## src/rtl/ob_cmd_issuer.sv

```systemverilog
// Single-rank-pair DRAM command issuer: turns classified requests into PRE/ACT/RD/WR
// sequences and serves refresh with PREALL/REF, honouring tRP, tRCD and tRFC.
module ob_cmd_issuer #(
  parameter int TRP  = 4,
  parameter int TRCD = 4,
  parameter int TRFC = 52
) (
  input  logic        CLK,
  input  logic        Reset_n,
  input  logic        reqValid,
  output logic        reqReady,
  input  logic [13:0] reqRow,
  input  logic [2:0]  reqBank,
  input  logic        reqRank,
  input  logic        reqWrite,
  input  logic [2:0]  numOps,
  output logic        doOp,
  input  logic        refReq,
  input  logic        refRank,
  output logic        refAck,
  output logic        doReset,
  output logic [2:0]  cmd,
  output logic [13:0] cmdRow,
  output logic [2:0]  cmdBank,
  output logic        cmdRank
);

  typedef enum logic [3:0] {
    IDLE, CLASSIFY, PRE, WAIT_RP, ACT, WAIT_RCD, RDWR,
    RPREALL, RWAIT_RP, REF, RWAIT_RFC
  } state_t;

  localparam logic [2:0] CMD_NOP    = 3'b000;
  localparam logic [2:0] CMD_ACT    = 3'b001;
  localparam logic [2:0] CMD_RD     = 3'b010;
  localparam logic [2:0] CMD_WR     = 3'b011;
  localparam logic [2:0] CMD_PRE    = 3'b100;
  localparam logic [2:0] CMD_PREALL = 3'b101;
  localparam logic [2:0] CMD_REF    = 3'b110;

  // The issuing state occupies one cycle and the wait state exits when the
  // counter reaches zero, so the wait is loaded with (t - 2); t <= 1 skips it.
  localparam logic       SKIP_RP  = (TRP  <= 1);
  localparam logic       SKIP_RCD = (TRCD <= 1);
  localparam logic       SKIP_RFC = (TRFC <= 1);
  localparam logic [7:0] TRP_LD   = (TRP  > 1) ? 8'(TRP  - 2) : 8'd0;
  localparam logic [7:0] TRCD_LD  = (TRCD > 1) ? 8'(TRCD - 2) : 8'd0;
  localparam logic [7:0] TRFC_LD  = (TRFC > 1) ? 8'(TRFC - 2) : 8'd0;

  state_t      state_q, state_d;
  logic [7:0]  cnt_q, cnt_d;
  logic [13:0] row_q, row_d;
  logic [2:0]  bank_q, bank_d;
  logic        rank_q, rank_d;
  logic        wr_q, wr_d;
  logic        ref_rank_q, ref_rank_d;
  logic [2:0]  cmd_q, cmd_d;
  logic [13:0] cmd_row_q, cmd_row_d;
  logic [2:0]  cmd_bank_q, cmd_bank_d;
  logic        cmd_rank_q, cmd_rank_d;
  logic        ref_ack_q, ref_ack_d;

  assign reqReady = Reset_n && (state_q == IDLE) && !refReq;
  assign doOp     = reqValid && reqReady;
  assign cmd      = cmd_q;
  assign cmdRow   = cmd_row_q;
  assign cmdBank  = cmd_bank_q;
  assign cmdRank  = cmd_rank_q;
  assign refAck   = ref_ack_q;
  assign doReset  = ref_ack_q;

  // Next-state and wait-counter logic
  always_comb begin
    state_d    = state_q;
    cnt_d      = cnt_q;
    row_d      = row_q;
    bank_d     = bank_q;
    rank_d     = rank_q;
    wr_d       = wr_q;
    ref_rank_d = ref_rank_q;
    case (state_q)
      IDLE: begin
        if (refReq) begin
          ref_rank_d = refRank;
          state_d    = RPREALL;
        end else if (doOp) begin
          row_d   = reqRow;
          bank_d  = reqBank;
          rank_d  = reqRank;
          wr_d    = reqWrite;
          state_d = CLASSIFY;
        end
      end
      CLASSIFY: begin
        case (numOps)
          3'b001:  state_d = RDWR;
          3'b010:  state_d = ACT;
          default: state_d = PRE;
        endcase
      end
      PRE: begin
        cnt_d   = TRP_LD;
        state_d = SKIP_RP ? ACT : WAIT_RP;
      end
      WAIT_RP: begin
        if (cnt_q == 8'd0) state_d = ACT;
        else               cnt_d   = cnt_q - 8'd1;
      end
      ACT: begin
        cnt_d   = TRCD_LD;
        state_d = SKIP_RCD ? RDWR : WAIT_RCD;
      end
      WAIT_RCD: begin
        if (cnt_q == 8'd0) state_d = RDWR;
        else               cnt_d   = cnt_q - 8'd1;
      end
      RDWR: state_d = IDLE;
      RPREALL: begin
        cnt_d   = TRP_LD;
        state_d = SKIP_RP ? REF : RWAIT_RP;
      end
      RWAIT_RP: begin
        if (cnt_q == 8'd0) state_d = REF;
        else               cnt_d   = cnt_q - 8'd1;
      end
      REF: begin
        cnt_d   = TRFC_LD;
        state_d = SKIP_RFC ? IDLE : RWAIT_RFC;
      end
      RWAIT_RFC: begin
        if (cnt_q == 8'd0) state_d = IDLE;
        else               cnt_d   = cnt_q - 8'd1;
      end
      default: state_d = IDLE;
    endcase
  end

  // The command register mirrors the state being entered, so each issuing
  // state shows its command for exactly the one cycle it is occupied.
  always_comb begin
    cmd_d      = CMD_NOP;
    cmd_row_d  = cmd_row_q;
    cmd_bank_d = cmd_bank_q;
    cmd_rank_d = cmd_rank_q;
    ref_ack_d  = 1'b0;
    case (state_d)
      PRE: begin
        cmd_d      = CMD_PRE;
        cmd_bank_d = bank_q;
        cmd_rank_d = rank_q;
      end
      ACT: begin
        cmd_d      = CMD_ACT;
        cmd_row_d  = row_q;
        cmd_bank_d = bank_q;
        cmd_rank_d = rank_q;
      end
      RDWR: begin
        cmd_d      = wr_q ? CMD_WR : CMD_RD;
        cmd_row_d  = row_q;
        cmd_bank_d = bank_q;
        cmd_rank_d = rank_q;
      end
      RPREALL: begin
        cmd_d      = CMD_PREALL;
        cmd_rank_d = ref_rank_d;
      end
      REF: begin
        cmd_d      = CMD_REF;
        cmd_rank_d = ref_rank_q;
        ref_ack_d  = 1'b1;
      end
      default: cmd_d = CMD_NOP;
    endcase
  end

  always_ff @(posedge CLK) begin
    if (!Reset_n) begin
      state_q    <= IDLE;
      cnt_q      <= 8'd0;
      row_q      <= 14'd0;
      bank_q     <= 3'd0;
      rank_q     <= 1'b0;
      wr_q       <= 1'b0;
      ref_rank_q <= 1'b0;
      cmd_q      <= CMD_NOP;
      cmd_row_q  <= 14'd0;
      cmd_bank_q <= 3'd0;
      cmd_rank_q <= 1'b0;
      ref_ack_q  <= 1'b0;
    end else begin
      state_q    <= state_d;
      cnt_q      <= cnt_d;
      row_q      <= row_d;
      bank_q     <= bank_d;
      rank_q     <= rank_d;
      wr_q       <= wr_d;
      ref_rank_q <= ref_rank_d;
      cmd_q      <= cmd_d;
      cmd_row_q  <= cmd_row_d;
      cmd_bank_q <= cmd_bank_d;
      cmd_rank_q <= cmd_rank_d;
      ref_ack_q  <= ref_ack_d;
    end
  end

endmodule

```

## config.mk

```make
export PLATFORM = asap7
export DESIGN_NAME = ob_cmd_issuer
export DESIGN_NICKNAME = d
export VERILOG_FILES = /design/src/rtl/ob_cmd_issuer.sv
export SDC_FILE = /design/constraint.sdc
export NUM_CORES = 1
export LEC_CHECK = 0
export BUFFER_PORTS_ARGS = -buffer_cell BUFx4_ASAP7_75t_R
export CAP_MARGIN = 20
export CORE_MARGIN = 1
export CORE_UTILIZATION = 57
export CORNER = TC
export CTS_CLUSTER_SIZE = 20
export DETAILED_ROUTE_END_ITERATION = 12
export GPL_TIMING_DRIVEN = 0
export PLACE_DENSITY = 0.84
export SLEW_MARGIN = 30
export SYNTH_ARGS = -nofsm -noshare
export SYNTH_HDL_FRONTEND = slang
export SYNTH_SLANG_ARGS = --single-unit
```

## constraint.sdc

```tcl
# times in ps, capacitances in fF
create_clock -name CLK -period 520 [get_ports CLK]
set_clock_uncertainty 20 [all_clocks]
set_input_delay 104 -clock CLK [delete_from_list [all_inputs] [get_ports CLK]]
set_output_delay 104 -clock CLK [all_outputs]
set_load 10 [all_outputs]
```

## After elaboration in Yosys (flattened, before gate mapping)

Cells that the tools add are included.

- Bits in registers: 54
- Output and inout port bits: 25
- Logic and storage cells: 61
- Input port bits: 27

- Add/subtract/negate cells: 1
- Reduce and logical (&&, ||, !) cells: 14
- Equality and inequality tests: 17
- Bitwise operators: 1
- Multiplexer cells: 16

Operator list:

| cell | count |
|---|---|
| 4-bit case mux with 10 select lines | 1 |
| 4-bit by 3-bit equality test with 1-bit output, second input constant | 6 |
| 4-bit two-way mux | 6 |
| 8-bit case mux with 3 select lines | 1 |
| 4-bit equality test, second input constant | 4 |
| 3-bit case mux with 5 select lines | 1 |
| 4-bit by 2-bit equality test with 1-bit output, second input constant | 3 |
| 8-bit zero test | 1 |
| 8-bit two-way mux | 1 |
| 8-bit by 1-bit subtractor with 8-bit output, second input constant | 1 |
| 3-bit case mux with 2 select lines | 1 |
| 3-bit nonzero test | 2 |
| 3-bit OR reduction | 2 |
| 4-bit by 1-bit equality test with 1-bit output, second input constant | 1 |
| 4-bit zero test | 1 |
| 1-bit two-way mux | 4 |
| 4-bit OR reduction | 1 |
| 3-bit by 1-bit equality test with 1-bit output, second input constant | 1 |
| 3-bit by 2-bit equality test with 1-bit output, second input constant | 1 |
| 1-bit logical AND | 3 |
| 1-bit case mux with 3 select lines | 1 |
| 3-bit AND reduction | 1 |
| 2-bit != test, second input constant | 1 |
| 2-bit AND reduction | 1 |
| 3 further kinds | 3 |

## Longest topological paths before layout

Gate-level depths: netlist of run 1.

- Word-level depth: 10
- Depth in mapped cells: 9
- Depth with buffers taken out: 7

## Worst setup path after synthesis of run 1

No wires, ideal clock.

- Path type: register -> output
- Start: register state_q[0]
- End: output port doOp
- Setup slack: 109.9 ps
- Required time: 396.0 ps
- Arrival time: 286.1 ps
- Buffers on the path: 3
- Stages on the path, launching flop included: 8
- Path through: DFFHQNx1 BUFx2 AND4x1 AND3x1 BUFx2 NAND2x1 BUFx2 INVx1

- Longest elaborated chain between the ends: 4

Ends and longest elaborated chain:

| item | line | RTL |
|---|---|---|
| start, declared | 50 | `state_t state_q, state_d;` |
| start signal, assigned | 192 | `state_q <= state_d;` |
| 4-bit zero test | 63 | `assign reqReady = Reset_n && (state_q == IDLE) && !refReq;` |
| 1-bit logical AND (2 in series) | 63 |  |
| 1-bit logical AND | 64 | `assign doOp = reqValid && reqReady;` |
| end, declared | 17 | `output logic doOp,` |

Every way passes these cells.

## Worst setup path in the final report of run 1

- Start: register state_q[1]
- End: output port doOp

The elaborated chain is that of the path after synthesis.

==> results of run 1 <==
[cell usage in the layout (no fill, tap or decap), types with 2 or more instances in the layout]
cell type | Yosys | routed
DFFHQNx1 | 54 | 54
BUFx4 | 0 | 50
INVx1 | 45 | 45
AO21x1 | 40 | 40
OA211x2 | 40 | 40
BUFx2 | 17 | 22
AND2x2 | 16 | 16
NAND2x1 | 14 | 14
OA21x2 | 7 | 7
XNOR2x2 | 6 | 6
AND4x1 | 5 | 5
AND3x1 | 5 | 5
AOI21x1 | 5 | 5
OR3x1 | 4 | 4
OAI21x1 | 4 | 4
NOR2x1 | 4 | 4
BUFx6f | 3 | 3
AOI211x1 | 3 | 3
NAND2x2 | 2 | 2
OR5x1 | 2 | 2
AO31x2 | 2 | 2
OR2x2 | 2 | 2
NAND3x1 | 2 | 2
OR4x1 | 2 | 2
BUFx3 | 1 | 2
[registers in the layout, summed over array words and instances (netlist names), 3 cells and up]
name / flops
cmdRow: 14
row_q: 14
cnt_q: 8
state_q: 4
bank_q: 3
cmdBank: 3
cmd: 3
[synth_stat cells]
library cell,number
AOI211x1,3
BUFx6f,3
NOR2x1,4
AND2x4,1
BUFx3,1
AOI21x1,5
NAND2x2,2
OR3x1,4
DFFHQNx1,54
OA21x2,7
NAND3x1,2
AO31x2,2
INVx1,45
OA211x2,40
AND5x1,1
INVx2,1
AND3x1,5
AO21x1,40
OR4x1,2
AND2x2,16
XNOR2x2,6
AND4x1,5
OR2x2,2
NOR3x1,1
NAND2x1,14
OR5x1,2
BUFx2,17
AO21x2,1
OAI21x1,4
AND4x2,1
[kinds of logic after synthesis]
kind of cell | count (synthesis)
flops | 54
compound gates | 102
buf+inv | 67
simple gates | 62
xor+xnor | 6
[worst max-delay path, cell delays in order (launching register included)]
cell and delay (ps):
DFFHQNx1 69, BUFx2 37, AND4x1 41, AND3x1 26, BUFx2 33, NAND2x1 25
BUFx2 37, INVx1 13, BUFx4 35
[path summary, 6_finish.rpt]
check / start / end / slack [ps] / depth (start not counted)
min reg2reg: cnt_q[6] / cnt_q[7] / 38 / 1
min: cnt_q[6] / cnt_q[7] / 38 / 1
max: state_q[1] / doOp / 19 / 8
max reg2reg: cnt_q[4] / cmdRow[13] / 170 / 7
[metrics by stage]
step | hold WS, ps | utilization (%)
detailed placement | 39.9 | 70.4
global placement | 39.1 | 70.4
floorplan | 37.3 | -
CTS | 38.1 | 71.3
global route | 40.6 | 71.4
finish | 38.3 | 71.4
[timing repair]
action                     in CTS  in global routing
setup buffers                   0                  1
setup endpoints to repair       0                  1
hold buffers                    0                  0
hold endpoints to repair        0                  0
[area by class of cell]
| cell class | instances | share of cell area [%] |
|---|---|---|
| Multi-Input combinational cell | 170 | 40.1 |
| Inverter | 46 | 4.51 |
| Clock inverter | 2 | 0.389 |
| Tap cell | 58 | 3.76 |
| Clock buffer | 5 | 0.810 |
| Sequential cell | 54 | 35.0 |
| Buffer | 21 | 3.92 |
| Timing Repair Buffer | 51 | 11.5 |
[per-layer routing]
layer  up-vias  track usage (%)  part of all wire [%]
M5           0             2.41                   3.7
M2        1454             19.6                    39
M7           -                0                     0
M4          33             3.49                    11
M1        1104                -                     -
M6           0                0                     0
M3         165             16.6                    46
[power by group through the flow]
stage               Sequential [mW]  Combinational, mW  Clock (mW)
detailed placement            0.208              0.429           0
CTS                           0.201              0.431      0.0512
global placement              0.207              0.427           0
finish                        0.201              0.433      0.0508
floorplan                     0.206              0.361           0
global route                  0.202              0.448      0.0548
==> results.json, run 1 <==
{
  "drt-wirelength-per-cell_um": 1.71,
  "num-fill-cells": 354,
  "setup_total_negative_slack_ps": 0,
  "routed-wl-m3_um": 316,
  "clk_latency_ps": 59,
  "placement_rows": 29,
  "cts-root-to-sink-buffers": 2,
  "hpwlAfterDp_um": 518,
  "initialDrtViolationCount": 30,
  "detail_route.first_pass.iterations": 4,
  "placedInstanceArea_um2": 44.4,
  "port_buffers": 50,
  "p_per_area_mw_per_mm2": 15200,
  "seq_area_frac_synth_pct": 41.9,
  "netlist_area_um2": 37.6,
  "grt_pass1_wl_um": 1140,
  "tightest_slew_ps": 82.7,
  "mappedNetlistNets": 318,
  "via_count_of_the_first_global_routing_pass": 2647,
  "total_cts_buffers": 5,
  "die_area_um2": 102,
  "gr_ovfl_total": 0,
  "final.min_clock_period_ps": 501,
  "cts.htree.levels": 2,
  "hold_class": "register to register",
  "preCtsSetupSlack_ps": 86.3,
  "ys_top_cells_by_area": "DFFHQNx1, OA211x2, AO21x1",
  "fp.dieW_um": 10.1,
  "fin_cells": 407,
  "hold_violations": 0,
  "start_util_pct": 59.6,
  "post_synth.cell_area_avg_um2": 0.129,
  "post-route-period-util_pct": 96.3,
  "critical_path_required_ps": 396,
  "tritoncts_clock_tree": "built",
  "clock-sinks": 54,
  "synthXorXnorAreaFrac_pct": 2.56,
  "classification_of_the_worst_setup_path": "register to output pin",
  "die_height_um": 10.1,
  "startpoint_type_of_the_worst_setup_path": "register",
  "synthesized_area_fraction_occupied_by_adder_cells_pct": 0,
  "worst_setup_path_end_kind": "output pin",
  "rsz0062_at_grt": "no",
  "synthToLayoutAreaGrowth_pct": 19.8,
  "floorplan.core_area_um2": 63.0,
  "wl_m2_um": 272,
  "top_area_cell_type_share_of_the_netlist_area_pct": 41.9,
  "vdd.ir_drop.worst_v": 0.00322,
  "routed_via_density": 6.77,
  "status": "complete, no violations",
  "ff_latch_count_synth": 54,
  "layout.cell_area.non_filler_um2": 45.0,
  "clock_power_share_pct": 7.4,
  "ios": 52,
  "report.final.slew_viol_count": 0,
  "timing.slew.headroom_pct": 74.2,
  "max_freq_mhz": 2000,
  "combined_area_of_the_multi_input_logic_cells_um2": 18.0,
  "total_power_mw": 0.684,
  "antenna_left": 0,
  "grt_total_usage_pct": 8.62,
  "detail_route.drc_violations": 0,
  "power.share.sequential_pct": 29.3,
  "final_net_count": 376,
  "internal_power_contribution_mw": 0.391,
  "antenna_cells": 0,
  "worst_ep_arrival_time_ps": 377,
  "synth.lib_cells_used.distinct": 30,
  "main_combinational_cell_family_by_area_after_synthesis": "compound AO/OA/AOI/OAI gates",
  "synth_simple_gate_area_share_pct": 16.1,
  "synth-compound-area-share_pct": 29.3,
  "post_route_wl_um": 694,
  "clock-root-buffer": "BUFx2",
  "synth-warning-count": 1,
  "p_sw_mw": 0.293,
  "synth_largest_area_cell": "DFFHQNx1",
  "postcts_resize_cnt": 0,
  "final_layout_size_suffix_gt1_share_pct": 45.3,
  "largest_net_degree_at_the_start_of_global_routing": 17,
  "total_leakage_power_nw": 42.8,
  "gpl.final_weighted_congestion": 0.526,
  "cp_max_fo": 10,
  "setup_viol": 0,
  "share_comb_of_total_power_pct": 63.3,
  "dr_wl_m4_um": 79,
  "route.vias.total": 2756,
  "syn-instance-count": 291,
  "power.switching_fraction_pct": 42.8,
  "dpl.cell_count": 399,
  "maxcap_violations": 0,
  "cts.reportedPaths.clkPinSlew_ps": 46,
  "final.setup.worst_slack_ps": 19.3,
  "ff_latch_area_um2": 15.7
}
(Power assumes the default switching activity.)
==> run 2, diff against run 1 <==
--- a/config.mk
+++ b/config.mk
@@ -14,6 +14,7 @@
 export DETAILED_ROUTE_END_ITERATION = 12
 export GPL_TIMING_DRIVEN = 0
 export PLACE_DENSITY = 0.84
+export REMOVE_ABC_BUFFERS = 1
 export SLEW_MARGIN = 30
 export SYNTH_ARGS = -nofsm -noshare
 export SYNTH_HDL_FRONTEND = slang
==> results.json, run 2 (synthesis results as in run 1) <==
{
  "final.min_clock_period_ps": 499,
  "final_net_count": 355,
  "cts_setup_buffers": 0,
  "initialDrtViolationCount": 62,
  "tightest_slew_ps": 149,
  "setup_total_negative_slack_ps": 0,
  "clock-sinks": 54,
  "mostFrequentLayoutCell": "BUFx4",
  "ios": 52,
  "grt_pass1_wl_um": 1130,
  "wl_m2_um": 255,
  "tritoncts_clock_tree": "built",
  "worst_ep_arrival_time_ps": 375,
  "antenna_cells": 0,
  "start_util_pct": 59.6,
  "routed_via_density": 6.82,
  "final_layout_size_suffix_gt1_share_pct": 43.6,
  "clock-root-buffer": "BUFx2",
  "via_count_of_the_first_global_routing_pass": 2602,
  "worst_setup_path_end_kind": "output pin",
  "largest_net_degree_at_the_start_of_global_routing": 50,
  "cts-root-to-sink-buffers": 2,
  "maxcap_violations": 0,
  "cts.htree.levels": 2,
  "status": "complete, no violations",
  "report.final.slew_viol_count": 0,
  "port_buffers": 51,
  "synthToLayoutAreaGrowth_pct": 15.8,
  "cts.reportedPaths.clkPinSlew_ps": 48,
  "clk_latency_ps": 59,
  "route.vias.total": 2632,
  "grt_total_usage_pct": 8.62,
  "num-fill-cells": 335,
  "die_area_um2": 102,
  "total_power_mw": 0.664,
  "dr_wl_m4_um": 58,
  "rsz0062_at_grt": "no",
  "post-route-period-util_pct": 95.9,
  "placement_rows": 29,
  "startpoint_type_of_the_worst_setup_path": "register",
  "layout.cells.most_common_list": "BUFx4, DFFHQNx1, INVx1, AO21x1, OA211x2",
  "detail_route.first_pass.iterations": 4,
  "die_height_um": 10.1,
  "antenna_left": 0,
  "total_cts_buffers": 5,
  "setup_viol": 0,
  "p_per_area_mw_per_mm2": 15300,
  "post_layout_utilization_of_the_core_pct": 69.1,
  "vdd.ir_drop.worst_v": 0.00398,
  "hold_class": "register to register",
  "detail_route.drc_violations": 0,
  "gpl.final_weighted_congestion": 0.505,
  "max_freq_mhz": 2000,
  "fp.dieW_um": 10.1,
  "hold_violations": 0,
  "floorplan.core_area_um2": 63.0,
  "timing.slew.headroom_pct": 53.5,
  "cp_max_fo": 22,
  "gr_ovfl_total": 0,
  "post_cts_hold_buffer_count": 0,
  "routed-wl-m3_um": 329,
  "post_route_wl_um": 676,
  "total_leakage_power_nw": 41.0,
  "hpwlAfterDp_um": 476,
  "classification_of_the_worst_setup_path": "register to output pin",
  "critical_path_required_ps": 396,
  "drt-wirelength-per-cell_um": 1.75
}
## run 2: cell count changes in the layout (fill, tap and decap cells not counted), moves of 2 or more
cell | previous run | this run
DFFHQNx2 | 0 | 4
BUFx6f | 3 | 0
BUFx3 | 2 | 0
BUFx2 | 22 | 5
DFFHQNx1 | 54 | 50
## run 2: what timing repair did
action | CTS | global route
pin swaps | 0 | 0
setup endpoints to repair | 1 | 1
gates resized for setup | 2 | 4
## run 2: cell type report
class,instances,area [um2],area share (%)
well taps,58,1.69,3.89
multi-input cells,170,18.1,41.6
inverters,46,2.03,4.66
clock buffers,6,0.569,1.31
repair buffers,51,5.21,12.0
clock inverters,1,0.117,0.268
flip-flops and latches,54,15.8,36.3
## run 2: worst max-delay path, cell delays in order, from the launching register on
cell	delay, ps
DFFHQNx2	90
AND4x1	46
AND3x2	62
NAND2x2	51
INVx1	19
BUFx4	38
## run 2: path summary, 6_finish.rpt
path         startpoint    endpoint  slack [ps]  depth (start not counted)
min            cnt_q[6]    cnt_q[7]          36                          1
max reg2reg  state_q[3]  cmdRow[12]         136                          6
max          state_q[0]        doOp          21                          5
min reg2reg    cnt_q[6]    cnt_q[7]          36                          1
## run 2: report_power, final
part / total (mW) / switching [mW] / internal, mW
Clock: 0.0586 / 0.0392 / 0.0194
Combinational: 0.393 / 0.224 / 0.170
Sequential: 0.212 / 0.0241 / 0.188
Total: 0.664 / 0.287 / 0.377
## run 2: per-layer routing
metal  share of wire, %  track usage [%]  vias up
M5                  5.0             3.21        0
M7                    0                0        -
M4                  8.6             2.76       31
M1                    -                -     1062
M6                    0                0        0
M3                   49             17.1      140
M2                   38             18.9     1399
## run 2: stage by stage
stage                     cell area, um2  std cells  worst slack, ps  hold WS, ps
after floorplan                     35.8        270            -11.8         37.3
after global placement              42.7        379            -16.8         41.1
after detailed placement            42.7        379            -20.0         41.7
after CTS                           43.4        386             6.95         35.5
after global routing                43.5        386             7.45         37.5
final                               43.5        386             21.2         36.2
==> run 3, diff against run 2 <==
==> constraint.sdc (replaced) <==
# times in ps, capacitances in fF
create_clock -name CLK -period 520 [get_ports CLK]
set_clock_uncertainty 20 [all_clocks]
set_input_delay 104 -clock CLK [delete_from_list [all_inputs] [get_ports CLK]]
set_output_delay 104 -clock CLK [all_outputs]
set_load 2 [all_outputs]
==> results.json, run 3 (synthesis results as in run 1) <==
{
  "setup_viol": 0,
  "die_area_um2": 102,
  "highest_layer": "M5",
  "rsz0062_at_grt": "no",
  "synthToLayoutAreaGrowth_pct": 15.7,
  "maxcap_violations": 0,
  "antenna_left": 0,
  "worst_ep_arrival_time_ps": 381,
  "route.vias.total": 2686,
  "slowest_stage": "DFFHQNx1",
  "antenna_cells": 0,
  "detail_route.first_pass.iterations": 2,
  "via_count_of_the_first_global_routing_pass": 2602,
  "power.share.sequential_pct": 35.3,
  "dr_wl_m4_um": 66,
  "sum_of_buffers_and_inverters_on_the_critical_path": 2,
  "fin_cells": 386,
  "clk_latency_ps": 59,
  "setup_total_negative_slack_ps": 0,
  "placement_rows": 29,
  "clock-sinks": 54,
  "cp_slowest_stage_delay_ps": 100,
  "die_height_um": 10.1,
  "routed-wl-m3_um": 326,
  "largest_net_degree_at_the_start_of_global_routing": 50,
  "wl_m2_um": 251,
  "mostFrequentLayoutCell": "DFFHQNx1",
  "report.final.slew_viol_count": 0,
  "detail_route.drc_violations": 0,
  "dpl.cell_count": 379,
  "crit_path_cell_trace": "AND4x1 > AND3x2 > NAND2x2 > INVx1 > BUFx4",
  "worst_setup_path_end_kind": "output pin",
  "critical_path_required_ps": 396,
  "p_per_area_mw_per_mm2": 13700,
  "vdd.ir_drop.worst_v": 0.00390,
  "tightest_slew_ps": 150,
  "initialDrtViolationCount": 45,
  "hpwlAfterDp_um": 476,
  "ios": 52,
  "tritoncts_clock_tree": "built",
  "gpl.final_weighted_congestion": 0.505,
  "cts-root-to-sink-buffers": 2,
  "post_cts_hold_buffer_count": 0,
  "final.min_clock_period_ps": 505,
  "clock_power_share_pct": 9.8,
  "final_layout_size_suffix_gt1_share_pct": 42.4,
  "hold_violations": 0,
  "timing.critical_path.max_delay_family": "simple AND/OR/NAND/NOR gates",
  "start_util_pct": 59.6,
  "post_route_wl_um": 678,
  "total_leakage_power_nw": 40.8,
  "routed_via_density": 6.96,
  "hold_class": "register to register",
  "layout.cells.most_common_list": "DFFHQNx1, BUFx4, INVx1, AO21x1, OA211x2",
  "final_net_count": 355,
  "port_buffers": 51,
  "share_comb_of_total_power_pct": 54.8,
  "post-route-period-util_pct": 97.2,
  "drt-wirelength-per-cell_um": 1.76,
  "fp.dieW_um": 10.1,
  "grt_total_usage_pct": 8.62,
  "cts.reportedPaths.clkPinSlew_ps": 48,
  "clock-root-buffer": "BUFx2",
  "startpoint_type_of_the_worst_setup_path": "register",
  "power.switching_fraction_pct": 37.2,
  "floorplan.core_area_um2": 63.0,
  "p_sw_mw": 0.222,
  "cts.htree.levels": 2,
  "timing.slew.headroom_pct": 53.2,
  "grt_pass1_wl_um": 1130,
  "gr_ovfl_total": 0,
  "classification_of_the_worst_setup_path": "register to output pin",
  "total_cts_buffers": 5,
  "internal_power_contribution_mw": 0.374,
  "cp_max_fo": 22,
  "status": "complete, no violations",
  "max_freq_mhz": 1980
}
-- run 3: cell types whose count changed in the layout (fill, tap and decap cells not counted) --
cell,before,now
DFFHQNx2,4,0
DFFHQNx1,50,54
-- run 3: layout make-up --
class	instances	area (um2)
Fill cell	332	19.6
Multi-Input combinational cell	170	18.1
Sequential cell	54	15.7
Timing Repair Buffer	51	5.21
Inverter	46	2.03
Tap cell	58	1.69
Clock buffer	6	0.569
Clock inverter	1	0.117
-- run 3: final timing paths --
kind / end / slack (ps) / start / cells after the start
worst max-delay path: doOp / 15 / state_q[0] / 5
worst min-delay path: cnt_q[7] / 37 / cnt_q[6] / 1
worst max register to register: cmdRow[12] / 122 / state_q[3] / 5
worst min register to register: cnt_q[7] / 37 / cnt_q[6] / 1
-- run 3: worst reg2reg max path, stage by stage, from the launching register on --
cell and delay [ps]:
DFFHQNx1 97, INVx1 56, OR4x1 52, OAI21x1 70
NAND2x2 53, OA211x2 50
-- run 3: metal layers --
layer,global-route usage [%],vias to the layer above
M4,2.76,31
M1,-,1062
M5,3.21,0
M7,0,-
M2,18.9,1446
M3,17.1,147
M6,0,0
-- run 3: what timing repair did --
action,4_1_cts,5_1_grt
setup buffers,0,0
setup endpoints to repair,1,0
resized for setup,2,0
-- run 3: power groups by stage --
stage	logic (mW)	registers, mW	clock network, mW
after detailed placement	0.326	0.217	0
after global placement	0.322	0.217	0
after CTS	0.328	0.211	0.0591
after global routing	0.344	0.213	0.0625
final	0.327	0.211	0.0587
after floorplan	0.258	0.214	0
-- run 3: metrics by stage --
stage / worst slack, ps / power (mW) / cell area [um2] / util [%] / hold slack (ps)
final: 14.7 / 0.596 / 43.4 / 69.0 / 36.7
after global routing: 1.45 / 0.619 / 43.4 / 69.0 / 37.5
after CTS: 16.9 / 0.597 / 43.4 / 69.0 / 35.5
after detailed placement: -10.0 / 0.543 / 42.7 / 67.8 / 41.7
after global placement: -6.85 / 0.539 / 42.7 / 67.8 / 41.1
after floorplan: 83.1 / 0.472 / 35.8 / - / 37.3
